[src/rtl/tdm_pkg.sv]
// rtl/tdm_pkg.sv - shared constants, state type and slot mapping for the TDM link
`timescale 1ns/1ps
package tdm_pkg;

  localparam int NUM_CH = 8;
  localparam int SEL_W  = $clog2(NUM_CH);

  typedef enum logic {
    IDLE = 1'b0,
    RECV = 1'b1
  } tdm_state_t;

  // Slot k of the serial frame carries bit k of the parallel word. The transmit
  // sequencer uses the same mapping, so both ends stay in step if it changes.
  function automatic logic [SEL_W-1:0] slot_to_bit(input logic [SEL_W-1:0] slot);
    return slot;
  endfunction

endpackage

[src/rtl/tdm_slot_counter.sv]
// rtl/tdm_slot_counter.sv - slot index counter with load-to-1, increment and last-slot flag
//
// Ports:
//   clk, rst_n - clock and asynchronous active-low reset
//   load_one   - a slot-0 bit was taken, so the next slot is 1 (wins over inc)
//   inc        - a mid-frame bit was taken, advance modulo NUM_CH
//   cnt        - slot index the next accepted bit will fill
//   last       - cnt addresses slot NUM_CH-1
`timescale 1ns/1ps
module tdm_slot_counter
  import tdm_pkg::*;
#(
  parameter int NUM_CH = tdm_pkg::NUM_CH,
  parameter int SEL_W  = tdm_pkg::SEL_W
) (
  input  logic             clk,
  input  logic             rst_n,
  input  logic             load_one,
  input  logic             inc,
  output logic [SEL_W-1:0] cnt,
  output logic             last
);

  always_ff @(posedge clk or negedge rst_n) begin
    if (!rst_n) begin
      cnt <= '0;
    end else if (load_one) begin
      cnt <= SEL_W'(1);
    end else if (inc) begin
      // Power-of-two slot count, so the natural rollover is the frame wrap.
      cnt <= cnt + 1'b1;
    end
  end

  assign last = (cnt == SEL_W'(NUM_CH - 1));

endmodule

[src/rtl/tdm_demux_8.sv]
// rtl/tdm_demux_8.sv - frame-synchronised serial-to-parallel TDM demultiplexer
//
// Ports:
//   clk, rst_n  - clock and asynchronous active-low reset
//   ser_in      - serial bit for the current slot
//   ser_valid   - ser_in carries a slot bit this cycle
//   frame_sync  - with ser_valid, marks the bit as slot 0 of a new frame
//   data_out    - last completed frame, bit k = slot k
//   data_valid  - one-cycle pulse when data_out updates
//   sel_out     - slot index the next accepted bit will fill
//   busy        - a frame is partially received
//   frame_err   - one-cycle pulse on a stray bit or an early frame sync
`timescale 1ns/1ps
module tdm_demux_8
  import tdm_pkg::*;
#(
  parameter int NUM_CH = tdm_pkg::NUM_CH,
  parameter int SEL_W  = tdm_pkg::SEL_W
) (
  input  logic              clk,
  input  logic              rst_n,
  input  logic              ser_in,
  input  logic              ser_valid,
  input  logic              frame_sync,
  output logic [NUM_CH-1:0] data_out,
  output logic              data_valid,
  output logic [SEL_W-1:0]  sel_out,
  output logic              busy,
  output logic              frame_err
);

  tdm_state_t        state_q;
  tdm_state_t        state_n;
  logic [NUM_CH-1:0] asm_q;
  logic [NUM_CH-1:0] asm_next;
  logic              load_one;
  logic              inc;
  logic              publish;
  logic              err_d;
  logic              last_slot;

  tdm_slot_counter #(
    .NUM_CH (NUM_CH),
    .SEL_W  (SEL_W)
  ) u_slot_counter (
    .clk      (clk),
    .rst_n    (rst_n),
    .load_one (load_one),
    .inc      (inc),
    .cnt      (sel_out),
    .last     (last_slot)
  );

  always_ff @(posedge clk or negedge rst_n) begin
    if (!rst_n) begin
      state_q <= IDLE;
    end else begin
      state_q <= state_n;
    end
  end

  // Frame word with the current bit merged in; published directly on the last
  // slot so data_out carries the final bit with one cycle of latency.
  always_comb begin
    asm_next = asm_q;
    asm_next[slot_to_bit(sel_out)] = ser_in;
  end

  always_comb begin
    state_n  = state_q;
    load_one = 1'b0;
    inc      = 1'b0;
    publish  = 1'b0;
    err_d    = 1'b0;
    unique case (state_q)
      IDLE: begin
        if (ser_valid && frame_sync) begin
          load_one = 1'b1;
          state_n  = RECV;
        end else if (ser_valid) begin
          err_d = 1'b1;
        end
      end
      RECV: begin
        if (ser_valid && frame_sync) begin
          // Early sync: drop the partial frame and restart on this bit.
          load_one = 1'b1;
          err_d    = 1'b1;
        end else if (ser_valid) begin
          inc = 1'b1;
          if (last_slot) begin
            publish = 1'b1;
            state_n = IDLE;
          end
        end
      end
      default: state_n = IDLE;
    endcase
  end

  always_ff @(posedge clk or negedge rst_n) begin
    if (!rst_n) begin
      asm_q <= '0;
    end else if (load_one) begin
      asm_q[slot_to_bit(SEL_W'(0))] <= ser_in;
    end else if (inc) begin
      asm_q <= asm_next;
    end
  end

  always_ff @(posedge clk or negedge rst_n) begin
    if (!rst_n) begin
      data_out   <= '0;
      data_valid <= 1'b0;
      frame_err  <= 1'b0;
    end else begin
      data_valid <= publish;
      frame_err  <= err_d;
      if (publish) begin
        data_out <= asm_next;
      end
    end
  end

  assign busy = (state_q == RECV);

endmodule

[config.mk]
export PLATFORM = ihp-sg13g2
export DESIGN_NAME = tdm_demux_8
export DESIGN_NICKNAME = d
export VERILOG_FILES = /design/src/rtl/tdm_pkg.sv /design/src/rtl/tdm_slot_counter.sv /design/src/rtl/tdm_demux_8.sv
export SDC_FILE = /design/constraint.sdc
export NUM_CORES = 1
export LEC_CHECK = 0
export BUFFER_PORTS_ARGS = -buffer_cell sg13g2_buf_1
export CAP_MARGIN = 10
export CORE_AREA = 22 22 85 88
export DETAILED_ROUTE_END_ITERATION = 16
export DIE_AREA = 0 0 107 110
export HOLD_SLACK_MARGIN = 0.05
export PLACE_DENSITY_LB_ADDON = 0.05
export SETUP_SLACK_MARGIN = 0.1
export SYNTH_ARGS = -nofsm -noshare
export SYNTH_HDL_FRONTEND = slang
export SYNTH_SLANG_ARGS = --single-unit
[constraint.sdc]
create_clock -name clk -period 1.3 [get_ports clk]
set_input_delay 0.195 -clock clk [delete_from_list [all_inputs] [get_ports clk]]
set_output_delay 0.195 -clock clk [all_outputs]
set_load 0.01 [all_outputs]
[ihp-sg13g2_excerpts/config.mk]
# From ihp-sg13g2/config.mk (excerpt)
# A value set with ?= is a default, which the design's own settings replace.
export DONT_USE_CELLS += \
sg13g2_lgcp_1 \
sg13g2_sighold \
sg13g2_slgcp_1 \
sg13g2_dfrbp_2
export IO_PLACER_V ?= Metal2
export IO_PLACER_H ?= Metal3
export MIN_ROUTING_LAYER    ?= Metal2
export MAX_ROUTING_LAYER    ?= Metal5
[ihp-sg13g2_excerpts/tech.lef]
# From ihp-sg13g2/lef/sg13g2_tech.lef (excerpt)
LAYER Metal1
  TYPE ROUTING ;
  DIRECTION HORIZONTAL ;
  PITCH 0.42 ;
  WIDTH 0.16 ;
END Metal1
LAYER Metal2
  TYPE ROUTING ;
  DIRECTION VERTICAL ;
  PITCH 0.48 ;
  WIDTH 0.20 ;
END Metal2
LAYER Metal3
  TYPE ROUTING ;
  DIRECTION HORIZONTAL ;
  PITCH 0.42 ;
  WIDTH 0.20 ;
END Metal3
LAYER Metal4
  TYPE ROUTING ;
  DIRECTION VERTICAL ;
  PITCH 0.48 ;
  WIDTH 0.20 ;
END Metal4
LAYER Metal5
  TYPE ROUTING ;
  DIRECTION HORIZONTAL ;
  PITCH 0.42 ;
  WIDTH 0.20 ;
END Metal5
# From ihp-sg13g2/lef/sg13g2_stdcell.lef (excerpt)
SITE CoreSite
  CLASS CORE ;
  SIZE 0.48 BY 3.78 ;
END CoreSite
[ihp-sg13g2_excerpts/setRC.tcl]
# From ihp-sg13g2/setRC.tcl (excerpt)
# kohm/um and pF/um, for estimates until the routed wires are extracted.
set_layer_rc -layer Metal2 -resistance 2.53519E-03 -capacitance 1.69121E-04
set_layer_rc -layer Metal3 -resistance 1.54329E-03 -capacitance 1.82832E-04
set_layer_rc -layer Metal4 -resistance 6.31424E-04 -capacitance 1.66454E-04
set_layer_rc -layer Metal5 -resistance 6.84051E-04 -capacitance 8.57431E-05
set_wire_rc -signal -resistance 2.07259E-03 -capacitance 1.73072E-04
set_wire_rc -clock -resistance 2.48603E-03 -capacitance 1.44812E-04
[ihp-sg13g2_excerpts/cells.lib]
/* Excerpt of the cell library that the flow read, with its values unchanged. Cells: for some kinds
   of gate, the type with the most total area after synthesis of the first run. It also covers part
   of the worst setup path after synthesis of the first run. Some of that path's arcs have their
   delay table, with only the index points near the path's slews and loads. Of an arc's conditions,
   only those that set its delay on the path are kept. Further tables are examples, with their first
   few index points only. Other cells, attributes and tables are omitted. */
/* ihp-sg13g2/lib/sg13g2_stdcell_typ_1p20V_25C.lib */
library (sg13g2_stdcell_typ_1p20V_25C) {
  delay_model : table_lookup;
  capacitive_load_unit (1,pf);
  leakage_power_unit : "1pW";
  time_unit : "1ns";
  voltage_unit : "1V";
  nom_temperature : 25;
  nom_voltage : 1.2;
  operating_conditions (sg13g2_stdcell_typ_1p20V_25C) {
    process : 1;
    temperature : 25;
    voltage : 1.2;
  }
  lu_table_template (TIMING_DELAY_7x7ds1) {
    variable_1 : input_net_transition;
    variable_2 : total_output_net_capacitance;
  }
  power_lut_template (passive_POWER_7x1ds1) {
    variable_1 : input_transition_time;
  }
  cell (sg13g2_buf_8) {
    area : 23.5872;
    cell_leakage_power : 692.69;
    pin (X) {
      direction : "output";
      function : "A";
      timing () {
        related_pin : "A";
        timing_sense : positive_unate;
        timing_type : combinational;
        cell_rise (TIMING_DELAY_7x7ds1) {
          index_1 ("0.0186, 0.0966");
          index_2 ("0.001, 0.1872, 0.312");
          values ( \
            "0.0558704, 0.128711, 0.172578", \
            "0.0936785, 0.167695, 0.211413" \
          );
        }
      }
    }
    pin (A) {
      direction : "input";
      capacitance : 0.00856578;
    }
  }
  cell (sg13g2_dfrbpq_1) {
    area : 48.9888;
    cell_leakage_power : 510.516;
    pin (Q) {
      direction : "output";
      function : "IQ";
    }
    pin (CLK) {
      direction : "input";
      capacitance : 0.00276968;
      internal_power () {
        rise_power (passive_POWER_7x1ds1) {
          index_1 ("0.0186, 0.0966, 0.174");
          values ( \
            "0.0110468, 0.0106605, 0.0106869" \
          );
        }
      }
    }
    pin (D) {
      direction : "input";
      capacitance : 0.00141962;
    }
    pin (RESET_B) {
      direction : "input";
      capacitance : 0.00508666;
    }
    ff (IQ,IQN) {
      clear : "RESET_B'";
      clocked_on : "CLK";
      next_state : "D";
    }
  }
  cell (sg13g2_mux2_1) {
    area : 18.144;
    cell_leakage_power : 246.339;
    pin (X) {
      direction : "output";
      function : "(!S*A0)+(S*A1)";
      timing () {
        related_pin : "S";
        timing_sense : negative_unate;
        timing_type : combinational;
        when : "(A0 * !A1)";
        cell_fall (TIMING_DELAY_7x7ds1) {
          index_1 ("0.0186, 0.0966");
          index_2 ("0.001, 0.0234");
          values ( \
            "0.138607, 0.204684", \
            "0.171992, 0.237997" \
          );
        }
      }
    }
    pin (A0) {
      direction : "input";
      capacitance : 0.00278055;
    }
    pin (A1) {
      direction : "input";
      capacitance : 0.00288461;
    }
    pin (S) {
      direction : "input";
      capacitance : 0.00505031;
    }
  }
  cell (sg13g2_nand3b_1) {
    area : 12.7008;
    cell_leakage_power : 134.524;
    pin (Y) {
      direction : "output";
      function : "!(!A_N*B*C)";
      timing () {
        related_pin : "B";
        timing_sense : negative_unate;
        timing_type : combinational;
        cell_fall (TIMING_DELAY_7x7ds1) {
          index_1 ("0.0966, 0.174");
          index_2 ("0.001, 0.0234");
          values ( \
            "0.0810279, 0.225939", \
            "0.0980159, 0.25704" \
          );
        }
      }
    }
    pin (A_N) {
      direction : "input";
      capacitance : 0.00222256;
    }
    pin (B) {
      direction : "input";
      capacitance : 0.00297309;
    }
    pin (C) {
      direction : "input";
      capacitance : 0.00298984;
    }
  }
  cell (sg13g2_nor3_2) {
    area : 16.3296;
    pin (Y) {
      direction : "output";
      function : "!(A+B+C)";
      timing () {
        related_pin : "C";
        timing_sense : negative_unate;
        timing_type : combinational;
        cell_rise (TIMING_DELAY_7x7ds1) {
          index_1 ("0.0186, 0.0966, 0.174");
          index_2 ("0.001, 0.0468");
          values ( \
            "0.0462979, 0.253526", \
            "0.0695274, 0.282839", \
            "0.0837911, 0.313448" \
          );
        }
      }
    }
    pin (A) {
      direction : "input";
      capacitance : 0.00575969;
    }
    pin (B) {
      direction : "input";
      capacitance : 0.0057518;
    }
    pin (C) {
      direction : "input";
      capacitance : 0.00557185;
    }
  }
}
Cells and area after synthesis of the first run, for the excerpt's cell types
Instances and area
  dfrbpq_1: number 21, area of all instances 1028.8 µm²
  mux2_1: number 13, area of all instances 235.9 µm²
  nand3b_1: number 5, area of all instances 63.5 µm²
  buf_8: number 2, area of all instances 47.2 µm²
  nor3_2: number 1, area of all instances 16.3 µm²
  other types (18): number 43, area of all instances 382.8 µm²
  all cells: number 85, area of all instances 1774.4 µm²

Cell delays on the worst setup path before layout of the first run
Ideal clock, no wire load.
Launch
  path kind: register to register
  launch clock arrival: 0.0000 ns
Arcs
  dfrbpq_1: arc CLK -> Q, edges rise -> rise, input slew 0.0000 ns, fanout 8, load capacitance 0.0335 pF, cell delay 0.2405 ns, arrival at the output 0.2405 ns
  nand3b_1: arc B -> Y, edges rise -> fall, input slew 0.1435 ns, fanout 1, load capacitance 0.0036 pF, cell delay 0.1088 ns, arrival at the output 0.3492 ns
  buf_4: arc A -> X, edges fall -> fall, input slew 0.0706 ns, fanout 10, load capacitance 0.0312 pF, cell delay 0.1086 ns, arrival at the output 0.4578 ns
  nor3_2: arc C -> Y, edges fall -> rise, input slew 0.0398 ns, fanout 1, load capacitance 0.0087 pF, cell delay 0.0878 ns, arrival at the output 0.5456 ns
  buf_8: arc A -> X, edges rise -> rise, input slew 0.0959 ns, fanout 9, load capacitance 0.0406 pF, cell delay 0.1091 ns, arrival at the output 0.6546 ns
  mux2_1: arc S -> X, edges rise -> fall, input slew 0.0367 ns, fanout 1, load capacitance 0.0014 pF, cell delay 0.1476 ns, arrival at the output 0.8022 ns
End of the path
  arrival: 0.8022 ns
  data required time: 1.1779 ns
  path slack: 0.3756 ns

==> impl_metrics.json, run 1 <==
{
  "outcome": "complete, no violations",
  "synth_top_area_share_pct": 58.0,
  "crit_required_ns": 1.39,
  "dpl_worst_slack_ns": 0.123,
  "antenna_found_initial": 0,
  "cts_buffer_depth": 2,
  "dp_hpwl_um": 2230,
  "syn_nets": 90,
  "synth_most_common_cell": "dfrbpq_1",
  "wl_per_cell_um": 25.4,
  "p_per_area_mw_per_mm2": 932,
  "start_util_pct": 43.9,
  "rsz0062_at_grt": "no",
  "grt.total_usage_pct": 3.88,
  "cts-resized-gates": 0,
  "ir_worst_vdd_mv": 2.62,
  "synth_common_cells": "dfrbpq_1 (21), mux2_1 (13), inv_1 (7), nand3b_1 (5), o21ai_1 (5)",
  "dieWidth_um": 107,
  "num_rows": 17,
  "place_congestion": 0.480,
  "cts_hold_buf": 0,
  "multi_input_area_sq_um": 615,
  "period_share_pct": 79.9,
  "synth_area_leaders": "dfrbpq_1 (58%), mux2_1 (13%), nand3b_1 (3.6%), buf_8 (2.7%), o21ai_1 (2.6%)",
  "htreeDepth": 2,
  "cap_violations": 0,
  "grt-ovfl-total": 0,
  "drc": 0,
  "drive_gt1_share_pct": 6.96,
  "hold_path.class": "in2reg",
  "ys_types": 23,
  "clk_pin_slew_ns": 0.07,
  "ios": 19,
  "syn_area_per_cell_sq_um": 20.9,
  "wirelength_um": 2920,
  "core_region_area_sq_mm": 0.00404,
  "crit_path_end_kind": "flip-flop",
  "finalHoldViolCount": 0,
  "cts_tree": "done",
  "drv_fanout": 0,
  "reg2reg_from": "busy$_DFF_PN0_",
  "setup_slack_ns": 0.262,
  "fillerInstances": 248,
  "syn-cell-area_sq_mm": 0.00177,
  "postRouteAntennaNets": 0,
  "synthToLayoutAreaGrowth_pct": 10.7,
  "clk_latency_ns": 0.20,
  "fmax_mhz": 963,
  "die_y_um": 110,
  "syn_inst": 85,
  "crit_arrival_ns": 1.12,
  "grt_start_max_net_pins": 9,
  "regArea_sq_mm": 0.00103,
  "via_per_inst": 5.79,
  "nWellTaps": 0,
  "vias": 666,
  "grt_pass1_wl_um": 4640,
  "drt_iter0_drc": 30,
  "crit_type": "reg2reg",
  "ys_seq_area_share_pct": 58.0,
  "final-setup-viol-count": 0,
  "p_leak_nw": 135,
  "cts_root_buf": "buf_2",
  "io_buffers": 18,
  "synthFlopType": "dfrbpq_1",
  "diodes": 0,
  "min_from": "ser_valid",
  "yosys_warnings": 1,
  "slew_headroom_pct": 91.3,
  "post-cts-setup-buffer-count": 0,
  "tightestPinTransition_ns": 0.218,
  "cts_buffers": 5,
  "cts_sinks": 21,
  "fin_crit_ns": 1.04,
  "finalNetCount": 119,
  "cp-start-kind": "flip-flop",
  "dieArea_sq_mm": 0.0118,
  "synth_top_cell_by_area": "dfrbpq_1",
  "final_area_sq_mm": 0.00197,
  "slew_viol_final": 0,
  "synth-seq-cells": 21,
  "finClkSkew_ns": 0.00811,
  "place_area_sq_mm": 0.00190,
  "drt_pass1_iterations": 2,
  "setup_tns_ns": 0,
  "startpoint": "busy$_DFF_PN0_",
  "grt_pass1_vias": 741,
  "worstPathMaxFanout": 5
}
==> worst max-delay path, stage by stage (launching register included) <==
cell      delay [ns]
dfrbpq_1        0.20
nand3b_1        0.12
buf_1           0.13
buf_1           0.12
nor4_1          0.15
mux2_1          0.19
==> worst paths after layout <==
check | to | slack (ns) | cells after the start
hold reg to reg | data_out[3]$_DFFE_PN0P_ | 0.31 | 2
hold / removal | u_slot_counter.cnt[0]$_DFFE_PN0P_ | 0.23 | 3
setup reg to reg | asm_q[4]$_DFFE_PN0P_ | 0.26 | 5
max in group asynchronous | data_out[2]$_DFFE_PN0P_ | 0.71 | 2
setup / recovery | asm_q[4]$_DFFE_PN0P_ | 0.26 | 5
min in group asynchronous | frame_err$_DFF_PN0_ | 0.34 | 1
==> flip-flops by register name, summed over array words and instances, names as in the netlist <==
signal              flops
data_out                8
asm_q                   7
busy                    1
data_valid              1
u_slot_counter.cnt      3
frame_err               1
==> per-layer routing <==
metal	wire length, um	GRT usage [%]	vias up
Metal4	20	0	0
Metal1	-	-	366
Metal2	1610	9.93	298
Metal5	0	0	-
Metal3	1290	6.02	2
==> metrics by stage <==
stage          instances  total power [mW]  hold WS (ns)  util (%)
6_report             115              1.83         0.227      48.6
5_1_grt              115              1.94         0.218      48.6
4_1_cts              115              1.86         0.209      48.6
3_5_place_dp         107              1.64         0.297      47.1
3_3_place_gp         107              1.63         0.291      47.1
2_1_floorplan         85              1.53         0.292         -
==> cell type report <==
cell class / count / share of cell area, %
multi-input combinational: 51 / 31.3
sequential: 21 / 52.4
inverter: 7 / 1.94
timing repair buffer: 28 / 11.3
clock buffer: 5 / 2.31
clock inverter: 3 / 0.831
==> cell families after synthesis <==
group / after synthesis / share of synthesized area [%]
flip-flops: 21 / 58.0
multiplexers: 13 / 13.3
AND/OR/NAND/NOR: 27 / 15.2
XOR/XNOR: 1 / 0.818
buffers and inverters: 13 / 7.36
AO/OA/AOI/OAI: 10 / 5.31
==> power breakdown <==
group / total, mW / switching [mW] / internal, mW
clock: 0.222 / 0.138 / 0.0837
combinational: 0.383 / 0.200 / 0.183
sequential: 1.23 / 0.0818 / 1.14
total: 1.83 / 0.419 / 1.41
==> placed cells by master (no fill, tap or decap) <==
master,n
or4_1,1
nand2b_1,2
a21oi_1,3
buf_2,6
nand3b_1,5
nor2b_1,2
nor3_2,1
nor2_1,3
and2_1,2
nor4_1,2
dfrbpq_1,21
inv_1,10
nand2_1,3
a22oi_1,2
mux2_1,13
buf_1,26
o21ai_1,5
nand3_1,2
nand4_1,1
xor2_1,1
buf_8,1
nor3_1,3
Power figures use the tool's default switching activity.
==> run 2, diff against run 1 <==
- clock period: 1.3 -> 1.1 ns (I/O delays scaled with it)
==> run 2 against run 1 <==
  * Sequential power is 18% higher
  * Non-clock buffer count up 5
  * First-iteration DRC count increased by 50%
  * Via count grew 4.7%
  * Register-to-register slack lost 0.12 ns
  * Clock skew about the same
  * Sequential cell count did not move
  * Worst hold slack gained 0.039 ns
  * Global-route usage down 0.081 points
  * Critical path depth fell by 1
  * Count of clock-buffer cells in the layout stayed put
  * Utilization increased by 1.5 points
  * Largest cell class unchanged
==> impl_metrics.json, run 2 (synthesis gave the netlist of run 1 again) <==
{
  "dieWidth_um": 107,
  "crit_arrival_ns": 1.05,
  "drc": 0,
  "num_rows": 17,
  "ir_worst_vdd_mv": 5.95,
  "start_util_pct": 43.9,
  "cts_buffer_depth": 2,
  "p_per_area_mw_per_mm2": 1090,
  "drt_pass1_iterations": 4,
  "grtUsagemetal4_pct": 0,
  "finClkSkew_ns": 0.00839,
  "metal3_usage_pct": 6.02,
  "via_per_inst": 5.81,
  "grt-ovfl-total": 0,
  "place_area_sq_mm": 0.00191,
  "layout_commonest_cell": "buf_1",
  "hold_path.class": "in2reg",
  "worstPathMaxFanout": 7,
  "grtUsagemetal2_pct": 9.56,
  "clk_pin_slew_ns": 0.07,
  "ios": 19,
  "regToRegSetupSlack_ns": 0.14,
  "cp_slowest_cell": "dfrbpq_1",
  "multi_input_area_sq_um": 640,
  "cp-start-kind": "flip-flop",
  "die_y_um": 110,
  "dpl_worst_slack_ns": 0.0470,
  "nWellTaps": 0,
  "final-setup-viol-count": 0,
  "place_congestion": 0.475,
  "rsz0062_at_grt": "yes",
  "final_area_sq_mm": 0.00203,
  "finalNetCount": 124,
  "outcome": "complete, no violations",
  "postRouteAntennaNets": 0,
  "crit_family": "simple AND/OR/NAND/NOR gates",
  "regArea_sq_mm": 0.00103,
  "drv_fanout": 0,
  "cts_sinks": 21,
  "crit_type": "reg2reg",
  "finalHoldViolCount": 0,
  "cts_root_buf": "buf_2",
  "grt.total_usage_pct": 3.80,
  "setup_slack_ns": 0.142,
  "largest_reg_flops": 8,
  "drive_gt1_share_pct": 13.3,
  "fmax_mhz": 1040,
  "dieArea_sq_mm": 0.0118,
  "fin_crit_ns": 0.958,
  "dp_hpwl_um": 2190,
  "path_buf_inv": 1,
  "slew_headroom_pct": 92.2,
  "fillerInstances": 232,
  "grt_pass1_wl_um": 4620,
  "crit_path_end_kind": "flip-flop",
  "grt.busiest_layer": "Metal2",
  "synthToLayoutAreaGrowth_pct": 14.2,
  "cts_buffers": 5,
  "clk_latency_ns": 0.20,
  "reg_top3": "data_out: 8 flops, asm_q: 7 flops, u_slot_counter.cnt: 3 flops",
  "crit_chain": "nand3b_1 > buf_4 > nor4_1 > mux2_1",
  "hold_depth": 4,
  "cts_tree": "done",
  "period_share_pct": 87.1,
  "antenna_found_initial": 0,
  "wl_per_cell_um": 24.4,
  "layout_common_cells": "buf_1 (27), dfrbpq_1 (20), mux2_1 (13), inv_1 (10), buf_2 (10)",
  "grt_start_max_net_pins": 9,
  "holdWs_ns": 0.266,
  "r2r-end": "asm_q[4]$_DFFE_PN0P_",
  "diodes": 0,
  "reg2reg_from": "busy$_DFF_PN0_",
  "drt_iter0_drc": 45,
  "htreeDepth": 2,
  "min_from": "ser_valid",
  "grt_pass1_vias": 751,
  "hold_end": "u_slot_counter.cnt[0]$_DFFE_PN0P_",
  "max_stage_delay_ns": 0.20,
  "wirelength_um": 2930,
  "worstRegToRegCells": 4,
  "p_leak_nw": 134,
  "core_region_area_sq_mm": 0.00404,
  "cts_hold_buf": 0,
  "slew_viol_final": 0,
  "setup_tns_ns": 0,
  "cap_violations": 0,
  "top_register": "data_out",
  "crit_required_ns": 1.19,
  "io_buffers": 18,
  "vias": 697,
  "tightestPinTransition_ns": 0.195
}
## run 2: cell count changes in the layout (fill, tap and decap cells not counted), sizes merged
cell	before	now
buf	33	38
## run 2: cell type report
class | count | share of cell area, %
Clock buffer | 5 | 2.24
Inverter | 7 | 1.88
Multi-Input combinational cell | 51 | 31.6
Clock inverter | 3 | 0.806
Sequential cell | 21 | 50.9
Timing Repair Buffer | 33 | 12.6
## run 2: power breakdown
group	internal, mW	switching [mW]
Sequential	1.35	0.0933
Clock	0.0991	0.169
Combinational	0.231	0.257
## run 2: worst reg2reg max path, stage by stage (launching register included)
cell and delay [ns]:
dfrbpq_1 0.20, nand3b_1 0.16, buf_4 0.14, nor4_1 0.15, mux2_1 0.19
## run 2: how the worst max path moves through the flow
stage	depth (start not counted)	end	slack [ns]	from
final	4	asm_q[4]$_DFFE_PN0P_	0.14	busy$_DFF_PN0_
after global routing	3	sel_out[0]	0.06	u_slot_counter.cnt[0]$_DFFE_PN0P_
after CTS	3	sel_out[0]	0.11	u_slot_counter.cnt[0]$_DFFE_PN0P_
after detailed placement	5	asm_q[2]$_DFFE_PN0P_	0.05	frame_sync
after global placement	5	asm_q[2]$_DFFE_PN0P_	0.04	frame_sync
after floorplan	5	data_out[7]$_DFFE_PN0P_	0.18	busy$_DFF_PN0_
## run 2: metrics by stage
step	cells	total power, mW	util [%]
CTS	119	2.20	49.0
detailed placement	110	1.94	47.3
global placement	110	1.93	47.3
global route	120	2.33	50.2
finish	120	2.20	50.2
floorplan	85	1.80	-
## run 2: timing repair
action / CTS / global route
endpoints found under the setup margin: 1 / 13
resized for setup: 0 / 8
setup buffers: 1 / 1
## run 2: per-layer routing
| metal | up-vias | wire, um |
|---|---|---|
| Metal5 | - | 0 |
| Metal1 | 378 | - |
| Metal3 | 0 | 1320 |
| Metal2 | 319 | 1610 |
| Metal4 | 0 | 0 |
